--- config.mk ---
export PLATFORM = ihp-sg13g2
export DESIGN_NAME = alu_arbiter_ctrl
export DESIGN_NICKNAME = d
export VERILOG_FILES = /design/src/rtl/alu_pkg.sv /design/src/rtl/Arithmetic_Logic_Unit.sv /design/src/rtl/alu_arbiter_ctrl.sv
export SDC_FILE = /design/constraint.sdc
export NUM_CORES = 1
export LEC_CHECK = 0
export ABC_AREA = 0
export BUFFER_PORTS_ARGS = -buffer_cell sg13g2_buf_4
export CAP_MARGIN = 10
export CELL_PAD_IN_SITES_DETAIL_PLACEMENT = 0
export CELL_PAD_IN_SITES_GLOBAL_PLACEMENT = 1
export CORE_MARGIN = 20
export CORE_UTILIZATION = 47
export CTS_CLUSTER_DIAMETER = 150
export DETAILED_ROUTE_END_ITERATION = 8
export PLACE_DENSITY = 0.95
export SLEW_MARGIN = 10
export SYNTH_ARGS = -nofsm -noshare
export SYNTH_HDL_FRONTEND = slang
export SYNTH_SLANG_ARGS = --single-unit
export TNS_END_PERCENT = 20
--- constraint.sdc ---
create_clock -name clk -period 4 [get_ports clk]
set_input_delay 0.8 -clock clk [delete_from_list [all_inputs] [get_ports clk]]
set_output_delay 0.8 -clock clk [all_outputs]
set_load 0.03 [all_outputs]
--- src/rtl/alu_pkg.sv ---
// Shared definitions for the ALU arbiter controller and the ALU datapath.
package alu_pkg;

  localparam int unsigned WIDTH_DEFAULT = 8;
  localparam int unsigned G_W           = 4;

  // Arithmetic function codes
  localparam logic [G_W-1:0] G_PASS_A  = 4'd0;
  localparam logic [G_W-1:0] G_INC     = 4'd1;
  localparam logic [G_W-1:0] G_ADD     = 4'd2;
  localparam logic [G_W-1:0] G_ADDC    = 4'd3;
  localparam logic [G_W-1:0] G_ADDNB   = 4'd4;
  localparam logic [G_W-1:0] G_SUB     = 4'd5;
  localparam logic [G_W-1:0] G_DEC     = 4'd6;
  localparam logic [G_W-1:0] G_PASS_A7 = 4'd7;

  // Logic function codes (odd neighbours alias to the even code)
  localparam logic [G_W-1:0] G_AND     = 4'd8;
  localparam logic [G_W-1:0] G_OR      = 4'd10;
  localparam logic [G_W-1:0] G_XOR     = 4'd12;
  localparam logic [G_W-1:0] G_NOT     = 4'd14;

  typedef enum logic [1:0] {
    ST_IDLE = 2'd0,
    ST_EXEC = 2'd1,
    ST_RESP = 2'd2
  } state_e;

endpackage

--- src/rtl/Arithmetic_Logic_Unit.sv ---
// Combinational ALU: one adder for the arithmetic codes, a bitwise unit for
// the logic codes. G[3] selects logic; for logic codes G[0] is ignored.
module Arithmetic_Logic_Unit
  import alu_pkg::*;
#(
  parameter int unsigned WIDTH = WIDTH_DEFAULT
) (
  input  logic [G_W-1:0]   g_i,
  input  logic [WIDTH-1:0] a_i,
  input  logic [WIDTH-1:0] b_i,
  output logic [WIDTH-1:0] result_o,
  output logic             c_o,
  output logic             v_o
);

  logic [WIDTH-1:0] addend;
  logic             cin;
  logic [WIDTH:0]   sum;
  logic [WIDTH-1:0] logic_res;
  logic             is_logic;

  // Pick the second adder operand and carry-in for each arithmetic code
  always_comb begin
    addend = '0;
    cin    = 1'b0;
    case (g_i)
      G_PASS_A, G_PASS_A7: begin
        addend = '0;
        cin    = 1'b0;
      end
      G_INC: cin = 1'b1;
      G_ADD: addend = b_i;
      G_ADDC: begin
        addend = b_i;
        cin    = 1'b1;
      end
      G_ADDNB: addend = ~b_i;
      G_SUB: begin
        addend = ~b_i;
        cin    = 1'b1;
      end
      G_DEC: addend = '1;
      default: begin
        addend = '0;
        cin    = 1'b0;
      end
    endcase
  end

  assign sum = {1'b0, a_i} + {1'b0, addend} + {{WIDTH{1'b0}}, cin};

  // Bitwise operations; bit 0 of the code does not affect them
  always_comb begin
    logic_res = a_i & b_i;
    case ({1'b1, g_i[2:1], 1'b0})
      G_AND:   logic_res = a_i & b_i;
      G_OR:    logic_res = a_i | b_i;
      G_XOR:   logic_res = a_i ^ b_i;
      G_NOT:   logic_res = ~a_i;
      default: logic_res = a_i & b_i;
    endcase
  end

  assign is_logic = g_i[3];

  // Signed overflow: both adder inputs share a sign that the sum does not
  always_comb begin
    result_o = sum[WIDTH-1:0];
    c_o      = sum[WIDTH];
    v_o      = (a_i[WIDTH-1] == addend[WIDTH-1]) && (sum[WIDTH-1] != a_i[WIDTH-1]);
    if (is_logic) begin
      result_o = logic_res;
      c_o      = 1'b0;
      v_o      = 1'b0;
    end
  end

endmodule

--- src/rtl/alu_arbiter_ctrl.sv ---
// Round-robin controller sharing one ALU between two command requesters.
// IDLE grants and latches a command, EXEC runs the ALU from the latched
// operands and captures the result, RESP holds it until the consumer takes it.
module alu_arbiter_ctrl
  import alu_pkg::*;
#(
  parameter int unsigned WIDTH = WIDTH_DEFAULT
) (
  input  logic             clk,
  input  logic             rst,
  input  logic [1:0]       req_valid,
  output logic [1:0]       req_ready,
  input  logic [G_W-1:0]   req0_g,
  input  logic [G_W-1:0]   req1_g,
  input  logic [WIDTH-1:0] req0_a,
  input  logic [WIDTH-1:0] req1_a,
  input  logic [WIDTH-1:0] req0_b,
  input  logic [WIDTH-1:0] req1_b,
  output logic             rsp_valid,
  input  logic             rsp_ready,
  output logic             rsp_id,
  output logic [WIDTH-1:0] rsp_result,
  output logic             rsp_c,
  output logic             rsp_v,
  output logic             rsp_z,
  output logic             busy
);

  state_e           state_q, state_d;
  logic             prio_q, prio_d;
  logic             id_q, id_d;
  logic [G_W-1:0]   g_q, g_d;
  logic [WIDTH-1:0] a_q, a_d;
  logic [WIDTH-1:0] b_q, b_d;
  logic             rsp_id_q, rsp_id_d;
  logic [WIDTH-1:0] rsp_result_q, rsp_result_d;
  logic             rsp_c_q, rsp_c_d;
  logic             rsp_v_q, rsp_v_d;
  logic             rsp_z_q, rsp_z_d;

  logic             grant_id_c;
  logic [WIDTH-1:0] alu_result;
  logic             alu_c;
  logic             alu_v;

  // Shared ALU, fed only from the latched command
  Arithmetic_Logic_Unit #(
    .WIDTH (WIDTH)
  ) u_alu (
    .g_i      (g_q),
    .a_i      (a_q),
    .b_i      (b_q),
    .result_o (alu_result),
    .c_o      (alu_c),
    .v_o      (alu_v)
  );

  // Round-robin pick: a lone requester wins, otherwise the favoured one
  always_comb begin
    grant_id_c = prio_q;
    if (req_valid == 2'b01) begin
      grant_id_c = 1'b0;
    end else if (req_valid == 2'b10) begin
      grant_id_c = 1'b1;
    end
  end

  // Next-state, command latch and result capture
  always_comb begin
    state_d      = state_q;
    prio_d       = prio_q;
    id_d         = id_q;
    g_d          = g_q;
    a_d          = a_q;
    b_d          = b_q;
    rsp_id_d     = rsp_id_q;
    rsp_result_d = rsp_result_q;
    rsp_c_d      = rsp_c_q;
    rsp_v_d      = rsp_v_q;
    rsp_z_d      = rsp_z_q;
    req_ready    = 2'b00;

    case (state_q)
      ST_IDLE: begin
        // Reset overrides any handshake, so never advertise ready during it
        if ((req_valid != 2'b00) && !rst) begin
          req_ready = grant_id_c ? 2'b10 : 2'b01;
          id_d      = grant_id_c;
          prio_d    = ~grant_id_c;
          g_d       = grant_id_c ? req1_g : req0_g;
          a_d       = grant_id_c ? req1_a : req0_a;
          b_d       = grant_id_c ? req1_b : req0_b;
          state_d   = ST_EXEC;
        end
      end
      ST_EXEC: begin
        rsp_id_d     = id_q;
        rsp_result_d = alu_result;
        rsp_c_d      = alu_c;
        rsp_v_d      = alu_v;
        rsp_z_d      = (alu_result == '0);
        state_d      = ST_RESP;
      end
      ST_RESP: begin
        if (rsp_ready) begin
          state_d = ST_IDLE;
        end
      end
      default: state_d = ST_IDLE;
    endcase
  end

  // State and datapath registers with synchronous reset
  always_ff @(posedge clk) begin
    if (rst) begin
      state_q      <= ST_IDLE;
      prio_q       <= 1'b0;
      id_q         <= 1'b0;
      g_q          <= '0;
      a_q          <= '0;
      b_q          <= '0;
      rsp_id_q     <= 1'b0;
      rsp_result_q <= '0;
      rsp_c_q      <= 1'b0;
      rsp_v_q      <= 1'b0;
      rsp_z_q      <= 1'b0;
    end else begin
      state_q      <= state_d;
      prio_q       <= prio_d;
      id_q         <= id_d;
      g_q          <= g_d;
      a_q          <= a_d;
      b_q          <= b_d;
      rsp_id_q     <= rsp_id_d;
      rsp_result_q <= rsp_result_d;
      rsp_c_q      <= rsp_c_d;
      rsp_v_q      <= rsp_v_d;
      rsp_z_q      <= rsp_z_d;
    end
  end

  assign rsp_valid  = (state_q == ST_RESP);
  assign busy       = (state_q != ST_IDLE);
  assign rsp_id     = rsp_id_q;
  assign rsp_result = rsp_result_q;
  assign rsp_c      = rsp_c_q;
  assign rsp_v      = rsp_v_q;
  assign rsp_z      = rsp_z_q;

endmodule

==> results of run 1 <==
-- logic make-up after synthesis --
logic type,after synthesis
compound gates,65
xor+xnor,8
buf+inv,33
flops,36
mux,30
other cells,1
simple gates,199
-- path summary, 6_finish.rpt --
kind	slack (ns)	endpoint	start	cells after the start
min reg2reg	0.31	rsp_result[4]	rsp_result[4]	2
min	0.31	rsp_result[4]	rsp_result[4]	2
max reg2reg	1.81	rsp_z	g_q[1]	10
max	1.67	req_ready[1]	req_valid[1]	6
-- metal layers --
metal   vias to the layer above  track usage [%]  wire (microns)  share of wire [%]
Metal2                     1273             20.2            6250                 56
Metal1                     1508                -               -                  -
Metal5                        -                0               0                  0
Metal3                       47             12.2            4780                 42
Metal4                        0                0             221                2.0
-- per-stage QoR --
| step | instance area (sq um) | cells | total power [W] |
|---|---|---|---|
| finish | 6330 | 484 | 0.00106 |
| global route | 6330 | 484 | 0.00112 |
| CTS | 6330 | 484 | 0.00107 |
| detailed placement | 6170 | 471 | 0.000895 |
| global placement | 6170 | 471 | 0.000884 |
| floorplan | 5310 | 407 | 0.000793 |
-- final cells by class --
| type | count | area, sq um | share of cell area (%) |
|---|---|---|---|
| Inverter | 8 | 45.4 | 0.717 |
| Sequential cell | 36 | 1760 | 27.9 |
| Timing Repair Buffer | 89 | 1080 | 17.1 |
| Clock buffer | 9 | 131 | 2.06 |
| Multi-Input combinational cell | 302 | 3020 | 47.8 |
| Tie cell | 36 | 261 | 4.13 |
| Clock inverter | 4 | 21.8 | 0.344 |
-- layout by cell type (no fill, tap or decap), types with 4 or more instances in the layout --
master,instances
nor3_1,34
xnor2_1,6
and2_1,10
nand2b_1,7
inv_1,11
a221oi_1,5
or2_1,12
mux2_1,30
o21ai_1,34
nand2_1,21
buf_1,29
nor4_1,9
tiehi,36
nor2_1,63
a21o_1,4
nand3_1,18
nor2b_1,13
a21oi_1,18
buf_4,69
dfrbpq_1,36
-- critical path, cell delays in order --
cell,delay [ns]
buf_4,0.07
nand2b_1,0.06
a21oi_1,0.15
buf_1,0.19
nor3_1,0.12
buf_4,0.14
-- power by group through the flow --
stage                     Sequential (W)  Clock, W  Combinational [W]
after floorplan                 0.000568         0           0.000226
after global placement          0.000569         0           0.000315
after detailed placement        0.000571         0           0.000324
after CTS                       0.000565  0.000177           0.000325
after global routing            0.000568  0.000193           0.000361
final                           0.000565  0.000172           0.000327
-- registers in the layout, indices dropped and copies added (netlist names), 2 cells and up --
name / count
a_q: 8
b_q: 8
state_q: 2
g_q: 4
rsp_result: 8
==> flow_summary_export.csv, run 1 <==
group,metric,value,unit
synth,synthTopCellsByArea,"dfrbpq_1, mux2_1, nor2_1, nor3_1, o21ai_1",
power_and_ir_drop,power.internal,0.000769,W
synth,muxShareOfSynthArea,10.8,%
critical_path,cp_data_arrival_time,1.53,ns
synth,synth-xor-area-share,2.30,%
critical_path,worstSetupEndpointType,"output port",
power_and_ir_drop,pwr-share-comb,30.7,%
sta,rsz0062_at_grt,"no",
floorplanning,dieHeight,144,microns
clock_tree,htree_num_levels,3,
sta,hold_slack,0.305,ns
floorplanning,core_area,10100,sq um
synth,synth_comb_area_leader,"simple AND/OR/NAND/NOR gates",
power_and_ir_drop,power.leakage,267,nW
hold_path,min_path_type,"register to register",
grt,track_usage,7.87,%
synth,mappedNetlistArea,5060,sq um
sta,setup_viol,0,
grt,grt_overflow,0,
sta,worst_slack,1.67,ns
grt,antenna_found_initial,0,
layout,syn_to_final_growth,25.1,%
place,place_ws,1.67,ns
synth,syn_inst,372,
synth,synthTopCellsByCount,"nor2_1, dfrbpq_1, nor3_1, o21ai_1, mux2_1",
route,drtIter0Drc,138,
synth,synth_top_area_share,34.9,%
grt,grt_start_max_net_pins,9,
sta,maxSlewViolCount,0,
grt,grt_pass1_wl,18.2,mm
clock_tree,cts.sinks,36,
synth,avgSynthCellArea,13.6,sq um
sta,min_period_over_period,58.3,%
grt,grt_pass1_vias,2934,
power_and_ir_drop,pwr-share-clk,16.2,%
floorplanning,tapCellCount,0,
route,ant_nets,0,
layout,diodes,0,
clock_tree,cts_buffer_depth,2,
synth,synth_compound_area_share,12.7,%
route,drc_errors,0,
clock_tree,clkTransAtPathRegs,0.04,ns
place,hpwl,9.31,mm
layout,fill_cells,580,
clock_tree,cts_setup_buffers,0,
clock_tree,clk_latency,0.22,ns
route,via_per_inst,5.84,
floorplanning,die_x,144,microns
critical_path,path_class,"input pin to output port",
power_and_ir_drop,ir_drop,1.89,mV
route,wl_per_cell,23.2,microns
critical_path,required,3.20,ns
place,port_buffers,60,
route,wirelength,11.3,mm
clock_tree,cts_buffers,9,
floorplanning,fp.dieArea,20700,sq um
synth,synth_most_common_cell,"nor2_1",
clock_tree,clock-root-buffer,"buf_4",
clock_tree,postCtsHoldBufs,0,
synth,synth.distinct_cells,30,
sta,fmax,429,MHz
sta,skew,0.00306,ns
floorplanning,rows,26,
sta,worst_pin_slew,0.385,ns
route,drtPass1Iterations,4,
power_and_ir_drop,p_switching,0.000295,W
place,routabilityCongestion,0.552,
synth,synth-simple-area-share,34.0,%
synth,synth_warnings,1,
critical_path,crit_fanout,7,
floorplanning,initial_utilization,49.9,%
sta,drv_fanout,0,
run_status,outcome,"finished clean",
critical_path,start_kind,"input pin",
clock_tree,cts_tree,"done",
layout,final_util,62.4,%
layout,fin_nets,527,
power_and_ir_drop,power_frac_seq,53.1,%
power_and_ir_drop,power_density,168,nW/um^2
route,vias,2828,
power_and_ir_drop,switching_share,27.8,%
sta,tns,0,ns
sta,fin_crit,2.33,ns
layout,layout-drive-gt1-share,14.9,%
sta,slew-limit-headroom,84.7,%
synth,ys.flop_type,"dfrbpq_1",
sta,hold_viol_final,0,
synth,yosys.area.top_type,"dfrbpq_1",
clock_tree,cts_resized,0,
synth,ys_seq_area_share,34.9,%
job,drv_cap,0,
floorplanning,ios,61,
synth,synth_seq_cells,36,
No activity file was read; power rests on OpenSTA's default activity.
==> run 2: changes to the inputs <==
- ABC_AREA: 0 -> 1
- CORE_UTILIZATION: 47 -> 38
- PLACE_DENSITY: 0.95 -> 0.88
- clock period: 4 -> 1.9 ns (I/O delays scaled with it)
==> run 2 against run 1 <==
  * Via count shrank 16%
  * Sequential share of layout area grew 3.5 points
  * Non-clock buffer count grew 4
  * Register-to-register slack lost 1.7 ns
  * Clock power grew 110%
  * Clock-buffer cell count is the same
  * Sequential cell count is the same
  * Setup slack lost 1.5 ns
  * Critical path depth grew 18
  * Clock skew is essentially flat
  * Utilization shrank 9.8 points
  * Hold slack gained 0.0029 ns
  * Largest cell class unchanged
  * Highest routed layer unchanged
==> flow_summary_export.csv, run 2 <==
group,metric,value,unit
run_status,outcome,"finished clean",
clock_tree,cts_buffers,9,
power_and_ir_drop,power.leakage,343,nW
synth,synth_top_area_share,41.6,%
floorplanning,core_area,10700,sq um
sta,hold_viol_final,0,
floorplanning,die_x,146,microns
layout,final_area,5640,sq um
synth,synth.distinct_cells,28,
route,vias,2381,
sta,worst_pin_slew,0.225,ns
clock_tree,cts_tree,"done",
clock_tree,clk_latency,0.22,ns
clock_tree,htree_num_levels,3,
layout,final_common_cell,"buf_4",
power_and_ir_drop,ir_drop,3.17,mV
synth,avgSynthCellArea,13.5,sq um
clock_tree,clock-root-buffer,"buf_4",
grt,grt_pass1_wl,15.0,mm
clock_tree,cts_buffer_depth,2,
synth,synthTopCellsByArea,"dfrbpq_1, a21oi_1, o21ai_1, nand2_1, a22oi_1",
grt,track_usage,6.13,%
sta,hold_slack,0.308,ns
synth,synth_most_common_cell,"a21oi_1",
layout,layout-drive-gt1-share,23.8,%
grt,grt_start_max_net_pins,9,
route,drtIter0Drc,89,
floorplanning,ios,61,
layout,fin_nets,480,
synth,synth_warnings,1,
route,wl_per_cell,21.1,microns
clock_tree,postCtsHoldBufs,0,
route,drc_errors,0,
critical_path,cp_data_arrival_time,1.87,ns
hold_path,min_path_type,"register to register",
synth,synthTopCellsByCount,"a21oi_1, dfrbpq_1, nand2_1",
place,port_buffers,60,
route,ant_nets,0,
sta,min_period_over_period,92.8,%
critical_path,start_kind,"register",
floorplanning,dieHeight,146,microns
layout,stdcell_count,437,
layout,layout_common_cells,"buf_4, a21oi_1, inv_1",
critical_path,path_class,"register to register",
layout,diodes,0,
critical_path,crit_fanout,8,
synth,mappedNetlistArea,4240,sq um
job,drv_cap,0,
grt,grt_pass1_vias,2523,
floorplanning,fp.dieArea,21200,sq um
place,dpl_cell_area,5390,sq um
route,drtPass1Iterations,4,
floorplanning,initial_utilization,39.5,%
route,via_per_inst,5.45,
place,routabilityCongestion,0.548,
sta,drv_fanout,0,
place,hpwl,7.54,mm
route,wirelength,9.21,mm
synth,yosys.area.top_type,"dfrbpq_1",
power_and_ir_drop,power_density,331,nW/um^2
sta,rsz0062_at_grt,"yes",
layout,syn_to_final_growth,33.2,%
floorplanning,rows,27,
critical_path,worstSetupEndpointType,"register",
clock_tree,clkTransAtPathRegs,0.04,ns
synth,ys.flop_type,"dfrbpq_1",
synth,ys_seq_area_share,41.6,%
clock_tree,cts.sinks,36,
place,dp.cells,416,
sta,skew,0.00310,ns
floorplanning,tapCellCount,0,
sta,maxSlewViolCount,0,
grt,antenna_found_initial,0,
synth,syn_inst,313,
sta,setup_viol,0,
critical_path,required,2.00,ns
sta,fmax,567,MHz
synth,synth_seq_cells,36,
sta,fin_crit,1.76,ns
sta,slew-limit-headroom,91.0,%
grt,grt_overflow,0,
[run 2: final timing paths]
kind | slack (ns) | depth (start not counted) | endpoint | startpoint
max | 0.14 | 24 | rsp_z | g_q[2]
min | 0.31 | 2 | rsp_c | rsp_c
max reg2reg | 0.14 | 24 | rsp_z | g_q[2]
min reg2reg | 0.31 | 2 | rsp_c | rsp_c
[run 2: cells by family after synthesis]
family / after synthesis / share of synthesized area (%)
other: 1 / 0.171
and+or+nand+nor: 97 / 19.4
AOI/OAI and AO/OA: 111 / 25.7
xor gates and xnor gates: 13 / 4.45
DFF: 36 / 41.6
buffers and inverters: 55 / 8.65
[run 2: power by group]
group	switching [W]	total, W	internal [W]
logic	0.000206	0.000368	0.000162
clock network	0.000182	0.000362	0.000180
registers	0.0000331	0.00114	0.00110
total	0.000421	0.00187	0.00145
[run 2: final cells by class]
class	instances	area, sq um
Fill cell	656	5090
Tie cell	36	261
Clock inverter	4	21.8
Inverter	38	223
Timing Repair Buffer	93	1120
Clock buffer	9	131
Sequential cell	36	1770
Multi-Input combinational cell	221	2110
[run 2: per-layer routing]
metal	track usage, %	routed length [microns]	vias to the layer above
Metal1	-	-	1301
Metal2	14.5	4670	1040
Metal3	10.5	4340	40
Metal4	0	208	0
Metal5	0	0	-
[run 2: critical path, stage by stage, from the launching register on]
cell and delay, ns:
dfrbpq_2 0.22, inv_4 0.05, nand3_1 0.05, buf_4 0.11, inv_2 0.03, nand2_1 0.03, nand3_1 0.11, xnor2_1 0.15
nand2_1 0.06, nand2_2 0.06, nand2_2 0.04, nand2_2 0.06, nand2_2 0.04, nand2_2 0.06, nand2_2 0.04, nand2_2 0.06
nand2_2 0.04, nand2_2 0.05, nand2_2 0.05, nand2_2 0.06, nand2_2 0.03, nand3_1 0.09, nand2_2 0.06, nand2_2 0.05
a21oi_2 0.06
[run 2: repair_timing]
item                                    4_1_cts  5_1_grt
gates resized for setup                       0       11
setup buffers                                 0        8
endpoints found under the setup margin        0        5
[run 2: metrics by stage]
| stage | util, % | power [W] | TNS [ns] | setup slack [ns] |
|---|---|---|---|---|
| finish | 52.6 | 0.00187 | 0 | 0.137 |
| global route | 52.6 | 0.00195 | -0.0878 | -0.0318 |
| CTS | 51.7 | 0.00187 | 0 | 0.0435 |
| detailed placement | 50.3 | 0.00151 | 0 | 0.0579 |
| global placement | 50.3 | 0.00150 | 0 | 0.149 |
| floorplan | - | 0.00137 | 0 | 0.221 |
